## config.mk

```make
export PLATFORM = asap7
export DESIGN_NAME = mem_region_router
export DESIGN_NICKNAME = d
export VERILOG_FILES = /design/src/rtl/mem_region_router_pkg.sv /design/src/rtl/router_tag_fifo.sv /design/src/rtl/mem_region_router.sv
export SDC_FILE = /design/constraint.sdc
export NUM_CORES = 1
export LEC_CHECK = 0
export ABC_AREA = 1
export BUFFER_PORTS_ARGS = -buffer_cell BUFx2_ASAP7_75t_R
export CAP_MARGIN = 5
export CORE_ASPECT_RATIO = 1.1
export CORE_UTILIZATION = 37
export CORNER = TC
export DETAILED_ROUTE_END_ITERATION = 7
export PLACE_DENSITY = 0.88
export SLEW_MARGIN = 5
export SYNTH_ARGS = -nofsm -noshare
export SYNTH_HDL_FRONTEND = slang
export SYNTH_SLANG_ARGS = --single-unit
```

## constraint.sdc

```tcl
# times in ps, capacitances in fF
create_clock -name clk -period 630 [get_ports clk]
set_clock_uncertainty 15 [all_clocks]
set_input_delay 94.5 -clock clk [delete_from_list [all_inputs] [get_ports clk]]
set_output_delay 94.5 -clock clk [all_outputs]
set_load 5 [all_outputs]
```

## src/rtl/mem_region_router_pkg.sv

```systemverilog
// Shared configuration types for the memory region router: region
// descriptors, routing tags and the address-match helper.
package mem_region_router_pkg;

    // Largest supported number of downstream regions.
    localparam int MAX_REGIONS  = 8;
    localparam int REGION_IDX_W = $clog2(MAX_REGIONS);
    // Width of the routing tag: region index plus unmapped flag.
    localparam int TAG_W        = REGION_IDX_W + 1;
    // Descriptor addresses are held wide so any ADDR_W up to 64 fits.
    localparam int DESC_ADDR_W  = 64;

    // One region: it matches every address whose bits at and above
    // bit_check equal the same bits of base.
    typedef struct packed {
        logic [DESC_ADDR_W-1:0] base;
        logic [7:0]             bit_check;
    } region_desc_t;

    // Remembered per accepted request so its response can be routed back.
    typedef struct packed {
        logic                    unmapped;
        logic [REGION_IDX_W-1:0] region;
    } route_tag_t;

    // True when addr falls inside the region described by desc.
    function automatic logic region_hit(input logic [DESC_ADDR_W-1:0] addr,
                                        input region_desc_t           desc);
        logic [DESC_ADDR_W-1:0] mask;
        mask = ~((DESC_ADDR_W'(1) << desc.bit_check) - DESC_ADDR_W'(1));
        return ((addr ^ desc.base) & mask) == '0;
    endfunction

endpackage

```

## src/rtl/router_tag_fifo.sv

```systemverilog
// Small circular FIFO of routing tags. Pointers wrap modulo DEPTH
// (a power of two); count runs 0..DEPTH. A push while full is dropped.
module router_tag_fifo #(
    parameter int DEPTH = 4,
    parameter int TAG_W = 4
) (
    input  logic                   clk,
    input  logic                   rst,
    input  logic                   push_i,
    input  logic                   pop_i,
    input  logic [TAG_W-1:0]       tag_i,
    output logic [TAG_W-1:0]       head_o,
    output logic                   empty_o,
    output logic                   full_o,
    output logic [$clog2(DEPTH):0] count_o
);

    localparam int PTR_W = $clog2(DEPTH);

    logic [TAG_W-1:0] mem_q [DEPTH];
    logic [PTR_W-1:0] wr_ptr_q, wr_ptr_d;
    logic [PTR_W-1:0] rd_ptr_q, rd_ptr_d;
    logic [PTR_W:0]   count_q, count_d;
    logic             do_push, do_pop;

    assign empty_o = (count_q == '0);
    assign full_o  = (count_q == (PTR_W+1)'(DEPTH));
    assign count_o = count_q;
    assign head_o  = mem_q[rd_ptr_q];
    assign do_push = push_i && !full_o;
    assign do_pop  = pop_i && !empty_o;

    // Next pointer and occupancy values from this cycle's push/pop.
    always_comb begin
        wr_ptr_d = wr_ptr_q;
        rd_ptr_d = rd_ptr_q;
        count_d  = count_q;
        if (do_push) wr_ptr_d = wr_ptr_q + 1'b1;
        if (do_pop)  rd_ptr_d = rd_ptr_q + 1'b1;
        case ({do_push, do_pop})
            2'b10:   count_d = count_q + 1'b1;
            2'b01:   count_d = count_q - 1'b1;
            default: count_d = count_q;
        endcase
    end

    // Pointer and count registers; reset empties the FIFO.
    always_ff @(posedge clk) begin
        if (rst) begin
            wr_ptr_q <= '0;
            rd_ptr_q <= '0;
            count_q  <= '0;
        end else begin
            wr_ptr_q <= wr_ptr_d;
            rd_ptr_q <= rd_ptr_d;
            count_q  <= count_d;
        end
    end

    // Tag storage; contents are only meaningful between the pointers.
    always_ff @(posedge clk) begin
        if (do_push) mem_q[wr_ptr_q] <= tag_i;
    end

endmodule

```

## src/rtl/mem_region_router.sv

```systemverilog
// Routes upstream memory requests to one of NUM_REGIONS targets by
// address and returns their responses upstream in request order.
// Handshakes: a transfer happens on a rising edge where valid and ready
// are both high; a source holds valid and its payload until that edge,
// and ready may depend combinationally on valid and payload.
module mem_region_router
    import mem_region_router_pkg::*;
#(
    parameter int NUM_REGIONS     = 3,
    parameter int ADDR_W          = 32,
    parameter int DATA_W          = 32,
    parameter int MAX_OUTSTANDING = 4,
    parameter logic [NUM_REGIONS-1:0][ADDR_W-1:0] REGION_BASE =
        {32'h00030000, 32'h00020000, 32'h00020000},
    parameter logic [NUM_REGIONS-1:0][7:0] REGION_BIT_CHECK =
        {8'd16, 8'd15, 8'd16}
) (
    input  logic                          clk,
    input  logic                          rst,
    input  logic                          req_valid,
    output logic                          req_ready,
    input  logic [ADDR_W-1:0]             req_addr,
    input  logic                          req_we,
    input  logic [DATA_W/8-1:0]           req_be,
    input  logic [DATA_W-1:0]             req_wdata,
    output logic [NUM_REGIONS-1:0]        tgt_valid,
    input  logic [NUM_REGIONS-1:0]        tgt_ready,
    output logic [ADDR_W-1:0]             tgt_addr,
    output logic                          tgt_we,
    output logic [DATA_W/8-1:0]           tgt_be,
    output logic [DATA_W-1:0]             tgt_wdata,
    input  logic [NUM_REGIONS-1:0]        tgt_rsp_valid,
    output logic [NUM_REGIONS-1:0]        tgt_rsp_ack,
    input  logic [NUM_REGIONS*DATA_W-1:0] tgt_rsp_rdata,
    output logic                          rsp_valid,
    input  logic                          rsp_ready,
    output logic [DATA_W-1:0]             rsp_rdata,
    output logic                          rsp_err,
    output logic [$clog2(MAX_OUTSTANDING):0] outstanding
);

    region_desc_t            desc [NUM_REGIONS];
    logic [REGION_IDX_W-1:0] winner;
    logic                    mapped;
    logic                    win_ready;
    logic                    fifo_full, fifo_empty;
    logic                    push, pop;
    route_tag_t              push_tag, head_tag;

    for (genvar g = 0; g < NUM_REGIONS; g++) begin : g_desc
        assign desc[g].base      = DESC_ADDR_W'(REGION_BASE[g]);
        assign desc[g].bit_check = REGION_BIT_CHECK[g];
    end

    // Request fields are broadcast; only the selected target sees valid.
    assign tgt_addr  = req_addr;
    assign tgt_we    = req_we;
    assign tgt_be    = req_be;
    assign tgt_wdata = req_wdata;

    // Address decode; scanning downward leaves the lowest matching index.
    always_comb begin
        winner = '0;
        mapped = 1'b0;
        for (int i = NUM_REGIONS - 1; i >= 0; i--) begin
            if (region_hit(DESC_ADDR_W'(req_addr), desc[i])) begin
                winner = REGION_IDX_W'(i);
                mapped = 1'b1;
            end
        end
    end

    // Ready of the selected target; unmapped requests never wait on one.
    always_comb begin
        win_ready = 1'b1;
        for (int i = 0; i < NUM_REGIONS; i++) begin
            if (mapped && winner == REGION_IDX_W'(i)) win_ready = tgt_ready[i];
        end
    end

    // Per-target valid; a full tag FIFO blocks new requests even if a
    // response retires in the same cycle.
    always_comb begin
        tgt_valid = '0;
        for (int i = 0; i < NUM_REGIONS; i++) begin
            tgt_valid[i] = !rst && req_valid && !fifo_full && mapped &&
                           (winner == REGION_IDX_W'(i));
        end
    end

    assign req_ready = !rst && !fifo_full && win_ready;
    assign push      = req_valid && req_ready;
    assign push_tag  = '{unmapped: !mapped, region: winner};

    router_tag_fifo #(
        .DEPTH (MAX_OUTSTANDING),
        .TAG_W (TAG_W)
    ) u_tag_fifo (
        .clk     (clk),
        .rst     (rst),
        .push_i  (push),
        .pop_i   (pop),
        .tag_i   (push_tag),
        .head_o  (head_tag),
        .empty_o (fifo_empty),
        .full_o  (fifo_full),
        .count_o (outstanding)
    );

    // Response path follows the oldest tag only; other regions' responses
    // stay pending (unacked) until their tag reaches the head.
    always_comb begin
        rsp_valid   = 1'b0;
        rsp_rdata   = '0;
        rsp_err     = 1'b0;
        tgt_rsp_ack = '0;
        if (!rst && !fifo_empty) begin
            if (head_tag.unmapped) begin
                rsp_valid = 1'b1;
                rsp_err   = 1'b1;
            end else begin
                for (int i = 0; i < NUM_REGIONS; i++) begin
                    if (head_tag.region == REGION_IDX_W'(i)) begin
                        rsp_valid = tgt_rsp_valid[i];
                        rsp_rdata = tgt_rsp_rdata[i*DATA_W +: DATA_W];
                    end
                end
                for (int i = 0; i < NUM_REGIONS; i++) begin
                    tgt_rsp_ack[i] = (head_tag.region == REGION_IDX_W'(i)) &&
                                     rsp_valid && rsp_ready;
                end
            end
        end
    end

    assign pop = rsp_valid && rsp_ready;

endmodule

```

==> results.tsv, run 1 <==
stage	metric	value	unit
status	outcome	finished, final reports clean	
logic_synthesis	synth_comb_area_leader	compound AO/OA/AOI/OAI gates	
logic_synthesis	synth_ff_type	DFFHQNx1	
clock_network	insertion_delay	46	ps
drt	wl_m4	181	um
global_route	grt_max_degree	36	
drt	postRouteAntennaNets	0	
finish	finalNetCount	525	
die	boundaryPins	288	
logic_synthesis	yosys.area_share.simple	25.22	%
logic_synthesis	ys_seq_area_share	17.43	%
timing	rsz0062_at_grt	false	
timing	hold_viol_final	0	
logic_synthesis	synthTopCellsByArea	OA21x2 (25%), BUFx2 (21%), DFFHQNx1 (17%)	
logic_synthesis	async_reset_ff_share	0	%
drt	vias	2548	
logic_synthesis	synth_cell_types	24	
timing	fin_crit_sh	82.43	%
die	core.rowCount	33	
drt	firstDrtPassIters	2	
global_route	grt_usage	8.059	%
clock_network	htreeDepth	1	
drt	drc_errors	0	
logic_synthesis	synth_top_cell_by_area	OA21x2	
worst_setup_path	cp.arrival	410	ps
timing	setup_tns	0	ps
finish	synthToLayoutAreaGrowth	25.06	%
global_route	first_global_vias	2495	
finish	drive_gt1_share	66.19	%
logic_synthesis	ys.warnings.count	1	
logic_synthesis	synth_xor_area_share	0.6151	%
placed_design	place_area	35.15	um2
min_path	min_from	u_tag_fifo.rd_ptr_q[1]	
timing	drv_slew	0	
worst_setup_path	crit_required	521	ps
logic_synthesis	syn_avg_cell_area	0.1020	um2
die	start_util	38.39	%
logic_synthesis	synth_compound_gate_area_share	33.21	%
finish	final_cell_mix	BUFx2 (148), OA21x2 (70), NOR2x1 (30)	
clock_network	ctsResizeCount	0	
placed_design	gp_congestion	0.5862	
clock_network	clk_pin_slew	32	ps
pwr	p_per_area	3532	nW/um2
worst_setup_path	crit_path_end_kind	output port	
min_path	hold_depth	2	
finish	layout_commonest_cell	BUFx2	
logic_synthesis	synth-seq-cells	17	
die	fp.dieH	11.20	um
worst_setup_path	path_class	flop to output port	
drt	routedLengthm2	248	um
die	die_w	10.36	um
die	die_area	116.0	um2
clock_network	cts_buffer_depth	2	
clock_network	cts_inserted_buffers	3	
global_route	overflow	0	
clock_network	root_buffer	BUFx2	
job	cap_violations	0	
clock_network	cts_setup_buffers	0	
timing	fmax	1926	MHz
clock_network	tritoncts	done	
min_path	hold_class	flop to flop	
clock_network	cts.sink_count	17	
logic_synthesis	synth_top_cell_area_share	25.12	%
drt	viasPerCell	6.140	
drt	wl_m3	274	um
worst_setup_path	path_max_fanout	34	
die	fp.coreArea	74.10	um2
clock_network	holdBufCountCts	0	
worst_setup_path	critPathLaunchType	flop	
worst_setup_path	r2r_slack	198	ps
placed_design	portBuffers	145	
logic_synthesis	yosys.area_share.adder	0	%
logic_synthesis	syn_inst	279	
worst_setup_path	rr_worst_depth	11	
timing	max-slew-margin-rel	29.72	%
drt	wl_per_cell	1.884	um
timing	min_period	519.3	ps
pwr	leakagePower	35.56	nW
drt	drt_iter0_markers	64	
timing	worst_pin_slew	224.9	ps
pwr	peakVddDrop	1.117	mV
timing	setup_violations	0	
finish	stdcell_area	35.58	um2
global_route	grt_pass1_wl	1224	um
finish	antenna_cells	0	
drt	drt_wl_total	782	um
worst_setup_path	r2r_end	u_tag_fifo.count_o[1]	
timing	hold-worst-slack	51.42	ps
logic_synthesis	synthesis.area	28.45	um2
placed_design	dp_hpwl	686.7	um
layer usage:
| metal | vias up | global-route usage (%) | part of all wire, % |
|---|---|---|---|
| M2 | 1186 | 15.14 | 32 |
| M6 | 0 | 0.5476 | 0.38 |
| M5 | 18 | 4.795 | 9.5 |
| M4 | 135 | 7.536 | 23 |
| M1 | 990 | - | - |
| M7 | - | 0 | 0 |
| M3 | 219 | 12.63 | 35 |
stage by stage:
step	cells	setup WS, ps	utilization [%]	power [mW]
3_5_place_dp	411	157.0	47.44	0.1057
4_1_cts	415	114.1	48.01	0.1262
5_1_grt	415	97.68	48.01	0.1303
6_report	415	110.7	48.01	0.1257
2_1_floorplan	280	263.2	-	0.1063
3_3_place_gp	411	161.2	47.44	0.1047
how the worst max path moves through the flow:
stage | start | endpoint | slack (ps) | cells past startpoint
CTS | flop | rsp_rdata[1] | 114 | 8
global placement | rst | rsp_rdata[13] | 161 | 6
detailed placement | rst | rsp_rdata[1] | 157 | 6
global route | flop | rsp_rdata[6] | 98 | 8
finish | flop | rsp_rdata[6] | 111 | 8
floorplan | flop | rsp_rdata[23] | 263 | 8
final cells by class:
type | instances | area [um2]
clock buffer | 4 | 0.4228
fill | 392 | 38.52
inverter | 17 | 0.8165
multi-input combinational | 164 | 16.80
sequential | 17 | 4.957
tap | 66 | 1.925
tie | 2 | 0.08748
timing repair buffer | 145 | 10.57
synthesized netlist by cell type, types with 3 or more instances:
cell type / number
AND3x1: 7
NAND3x1: 6
NOR2x1: 30
OA21x2: 70
INVx1: 15
AO21x1: 7
BUFx2: 80
AND2x2: 4
NAND2x1: 12
AND4x1: 3
AOI21x1: 5
DFFHQNx1: 17
OAI21x1: 8
cells by family after synthesis:
group                  count (synthesis)
other                                  1
buffers and inverters                 97
XOR/XNOR                               1
AND/OR/NAND/NOR                       72
AO/OA/AOI/OAI                         91
flip-flops                            17
worst max-delay path: stages, from the launching register on:
cell and delay, ps:
DFFHQNx1 81, INVx3 23, NOR2x1 16, NOR2x1 15, NOR2x1 20, NOR2x1 101, OA21x2 46, OA21x2 22
BUFx2 28
report_power, final:
part | leakage, nW | switching [mW] | internal [mW]
combinational | 31.3 | 0.0371 | 0.0236
sequential | 3.77 | 0.00424 | 0.0390
clock | 0.512 | 0.0101 | 0.0115
total | 35.6 | 0.0514 | 0.0742
Note: power is estimated with default switching activity, not from simulation.
==> inputs of run 2 (changes only) <==
--- a/config.mk
+++ b/config.mk
@@ -9,10 +9,10 @@
 export BUFFER_PORTS_ARGS = -buffer_cell BUFx2_ASAP7_75t_R
 export CAP_MARGIN = 5
 export CORE_ASPECT_RATIO = 1.1
-export CORE_UTILIZATION = 37
+export CORE_UTILIZATION = 35
 export CORNER = TC
 export DETAILED_ROUTE_END_ITERATION = 7
-export PLACE_DENSITY = 0.88
+export PLACE_DENSITY = 0.84
 export SLEW_MARGIN = 5
 export SYNTH_ARGS = -nofsm -noshare
 export SYNTH_HDL_FRONTEND = slang
==> constraint.sdc (replaced) <==
# times in ps, capacitances in fF
create_clock -name clk -period 493 [get_ports clk]
set_clock_uncertainty 15 [all_clocks]
set_input_delay 73.95 -clock clk [delete_from_list [all_inputs] [get_ports clk]]
set_output_delay 73.95 -clock clk [all_outputs]
set_load 5 [all_outputs]
==> results.tsv, run 2 (synthesis results as in run 1) <==
stage	metric	value	unit	change
status	outcome	finished, final reports clean		
drt	vias	2529		-0.75%
clock_network	insertion_delay	45	ps	about the same
worst_setup_path	crit_required	404	ps	-116 ps
worst_setup_path	crit_family	buffers and inverters		
die	core.rowCount	34		+3.0%
finish	synthToLayoutAreaGrowth	25.88	%	
worst_setup_path	crit_chain	INVx3 -> NOR2x1 -> NOR2x1 -> NOR2x1 -> NOR2x1 -> BUFx3 -> OA21x2 -> OA21x2 -> BUFx2		
timing	fmax	2262	MHz	
worst_setup_path	path_max_fanout	34		unchanged
global_route	grt_max_degree	35		-2.8%
die	fp.dieH	11.46	um	+2.3%
clock_network	cts_setup_buffers	0		unchanged
global_route	first_global_vias	2380		-4.6%
die	start_util	36.32	%	-2.1 points
pwr	combPwrFrac	48.4	%	about the same
timing	rsz0062_at_grt	false		
clock_network	tritoncts	done		
drt	viasPerCell	6.036		-1.7%
drt	wl_per_cell	1.871	um	-0.70%
finish	n_fill_cell	419		+6.9%
clock_network	cts.sink_count	17		unchanged
global_route	grt_usage	7.167	%	-0.89 points
pwr	p_per_area	4514	nW/um2	+28%
drt	wl_m4	216	um	+19%
clock_network	ctsResizeCount	0		unchanged
finish	final_cell_mix	BUFx2 (148), OA21x2 (70), NOR2x1 (30)		
timing	hold_viol_final	0		unchanged
worst_setup_path	cp_common_cell	NOR2x1		
timing	setup_tns	0	ps	unchanged
finish	antenna_cells	0		unchanged
pwr	seq_power_share	34.2	%	-0.2 points
drt	drt_iter0_markers	55		-14%
drt	firstDrtPassIters	4		+2
pwr	switching_share	40.87	%	-0.062 points
timing	fin_crit_sh	89.66	%	
drt	drt_wl_total	784	um	+0.26%
clock_network	root_buffer	BUFx2		
pwr	leakagePower	35.86	nW	+0.84%
pwr	clkPwrFrac	17.4	%	+0.2 points
pwr	p_int	0.09553	mW	+29%
finish	layout_commonest_cell	BUFx2		
worst_setup_path	slowest_delay	80	ps	-21 ps
timing	drv_slew	0		unchanged
drt	routedLengthm2	236	um	-4.8%
finish	finalNetCount	527		+0.38%
finish	drive_gt1_share	66.38	%	+0.19 points
timing	hold-worst-slack	41.23	ps	-10.19 ps
clock_network	htreeDepth	1		unchanged
clock_network	cts_buffer_depth	2		unchanged
drt	wl_m3	252	um	-8.0%
clock_network	cts_inserted_buffers	3		unchanged
placed_design	dp_hpwl	697.2	um	+1.5%
placed_design	portBuffers	145		unchanged
global_route	overflow	0		unchanged
clock_network	clk_pin_slew	31	ps	-2 ps
die	fp.coreArea	78.32	um2	+5.7%
worst_setup_path	critPathLaunchType	flop		
timing	max-slew-margin-rel	73.68	%	+44 points
pwr	p_sw	0.06606	mW	+28%
timing	min_period	442.0	ps	
worst_setup_path	path_class	flop to output port		
die	die_area	121.4	um2	+4.6%
worst_setup_path	crit_path_end_kind	output port		
placed_design	gp_congestion	0.5617		-4.2%
job	cap_violations	0		unchanged
drt	postRouteAntennaNets	0		unchanged
pwr	peakVddDrop	1.200	mV	+7.4%
global_route	grt_pass1_wl	1143	um	-6.6%
worst_setup_path	cp.arrival	353	ps	-57 ps
die	boundaryPins	288		unchanged
clock_network	holdBufCountCts	0		unchanged
worst_setup_path	cp.buffers_inverters	3		+1
timing	setup_violations	0		unchanged
die	die_w	10.60	um	+2.3%
min_path	hold_class	primary input to flop		
worst_setup_path	crit_path_top_delay_cell	DFFHQNx1		
drt	drc_errors	0		unchanged
timing	worst_pin_slew	84.23	ps	-140.7 ps
run 2: final timing paths:
check	from	to	slack, ps	cells past startpoint
worst max-delay path	flop	rsp_rdata[3]	51	9
worst min-delay path	rst	u_tag_fifo.count_o[0]	41	3
worst max register to register	flop	u_tag_fifo.count_o[0]	101	11
worst min register to register	u_tag_fifo.rd_ptr_q[1]	flop	51	2
run 2: stage by stage:
step	power, mW	cells	utilization (%)	instance area, um2	setup WS (ps)
floorplan	0.1359	280	-	28.49	143.4
global placement	0.1348	415	45.18	35.39	107.6
detailed placement	0.1356	415	45.18	35.39	101.5
CTS	0.1623	419	45.72	35.81	55.74
global route	0.1672	419	45.72	35.81	39.50
finish	0.1616	419	45.72	35.81	51.00
run 2: worst reg2reg max path, stage delays in order (launching register included):
cell and delay (ps):
DFFHQNx1 82, INVx3 21, NOR2x1 15, NOR2x1 17, NOR2x2 35, BUFx3 50, AOI21x1 21, AOI21x1 24
NAND2x2 25, XOR2x1 38, AOI21x1 16, OA21x2 22
run 2: layout make-up:
| class | count | area, um2 | share of cell area (%) |
|---|---|---|---|
| flip-flops and latches | 17 | 4.957 | 13.84 |
| repair buffers | 147 | 10.75 | 30.01 |
| clock buffers | 4 | 0.4228 | 1.181 |
| well taps | 68 | 1.983 | 5.537 |
| multi-input cells | 164 | 16.80 | 46.91 |
| tie cells | 2 | 0.08748 | 0.2443 |
| inverters | 17 | 0.8165 | 2.280 |
run 2: layer usage:
layer	up-vias	part of all wire [%]	track usage (%)
M1	995	-	-
M2	1178	30	13.47
M3	201	32	10.51
M4	137	28	8.213
M5	18	9.6	3.873
M6	0	0.51	0.5860
M7	-	0	0
run 2: power by group through the flow:
stage	logic [mW]	clock network, mW	registers [mW]
finish	0.0783	0.0281	0.0553
global route	0.0819	0.0297	0.0556
CTS	0.0787	0.0283	0.0553
detailed placement	0.0785	0	0.0571
global placement	0.0778	0	0.0570
floorplan	0.0794	0	0.0564
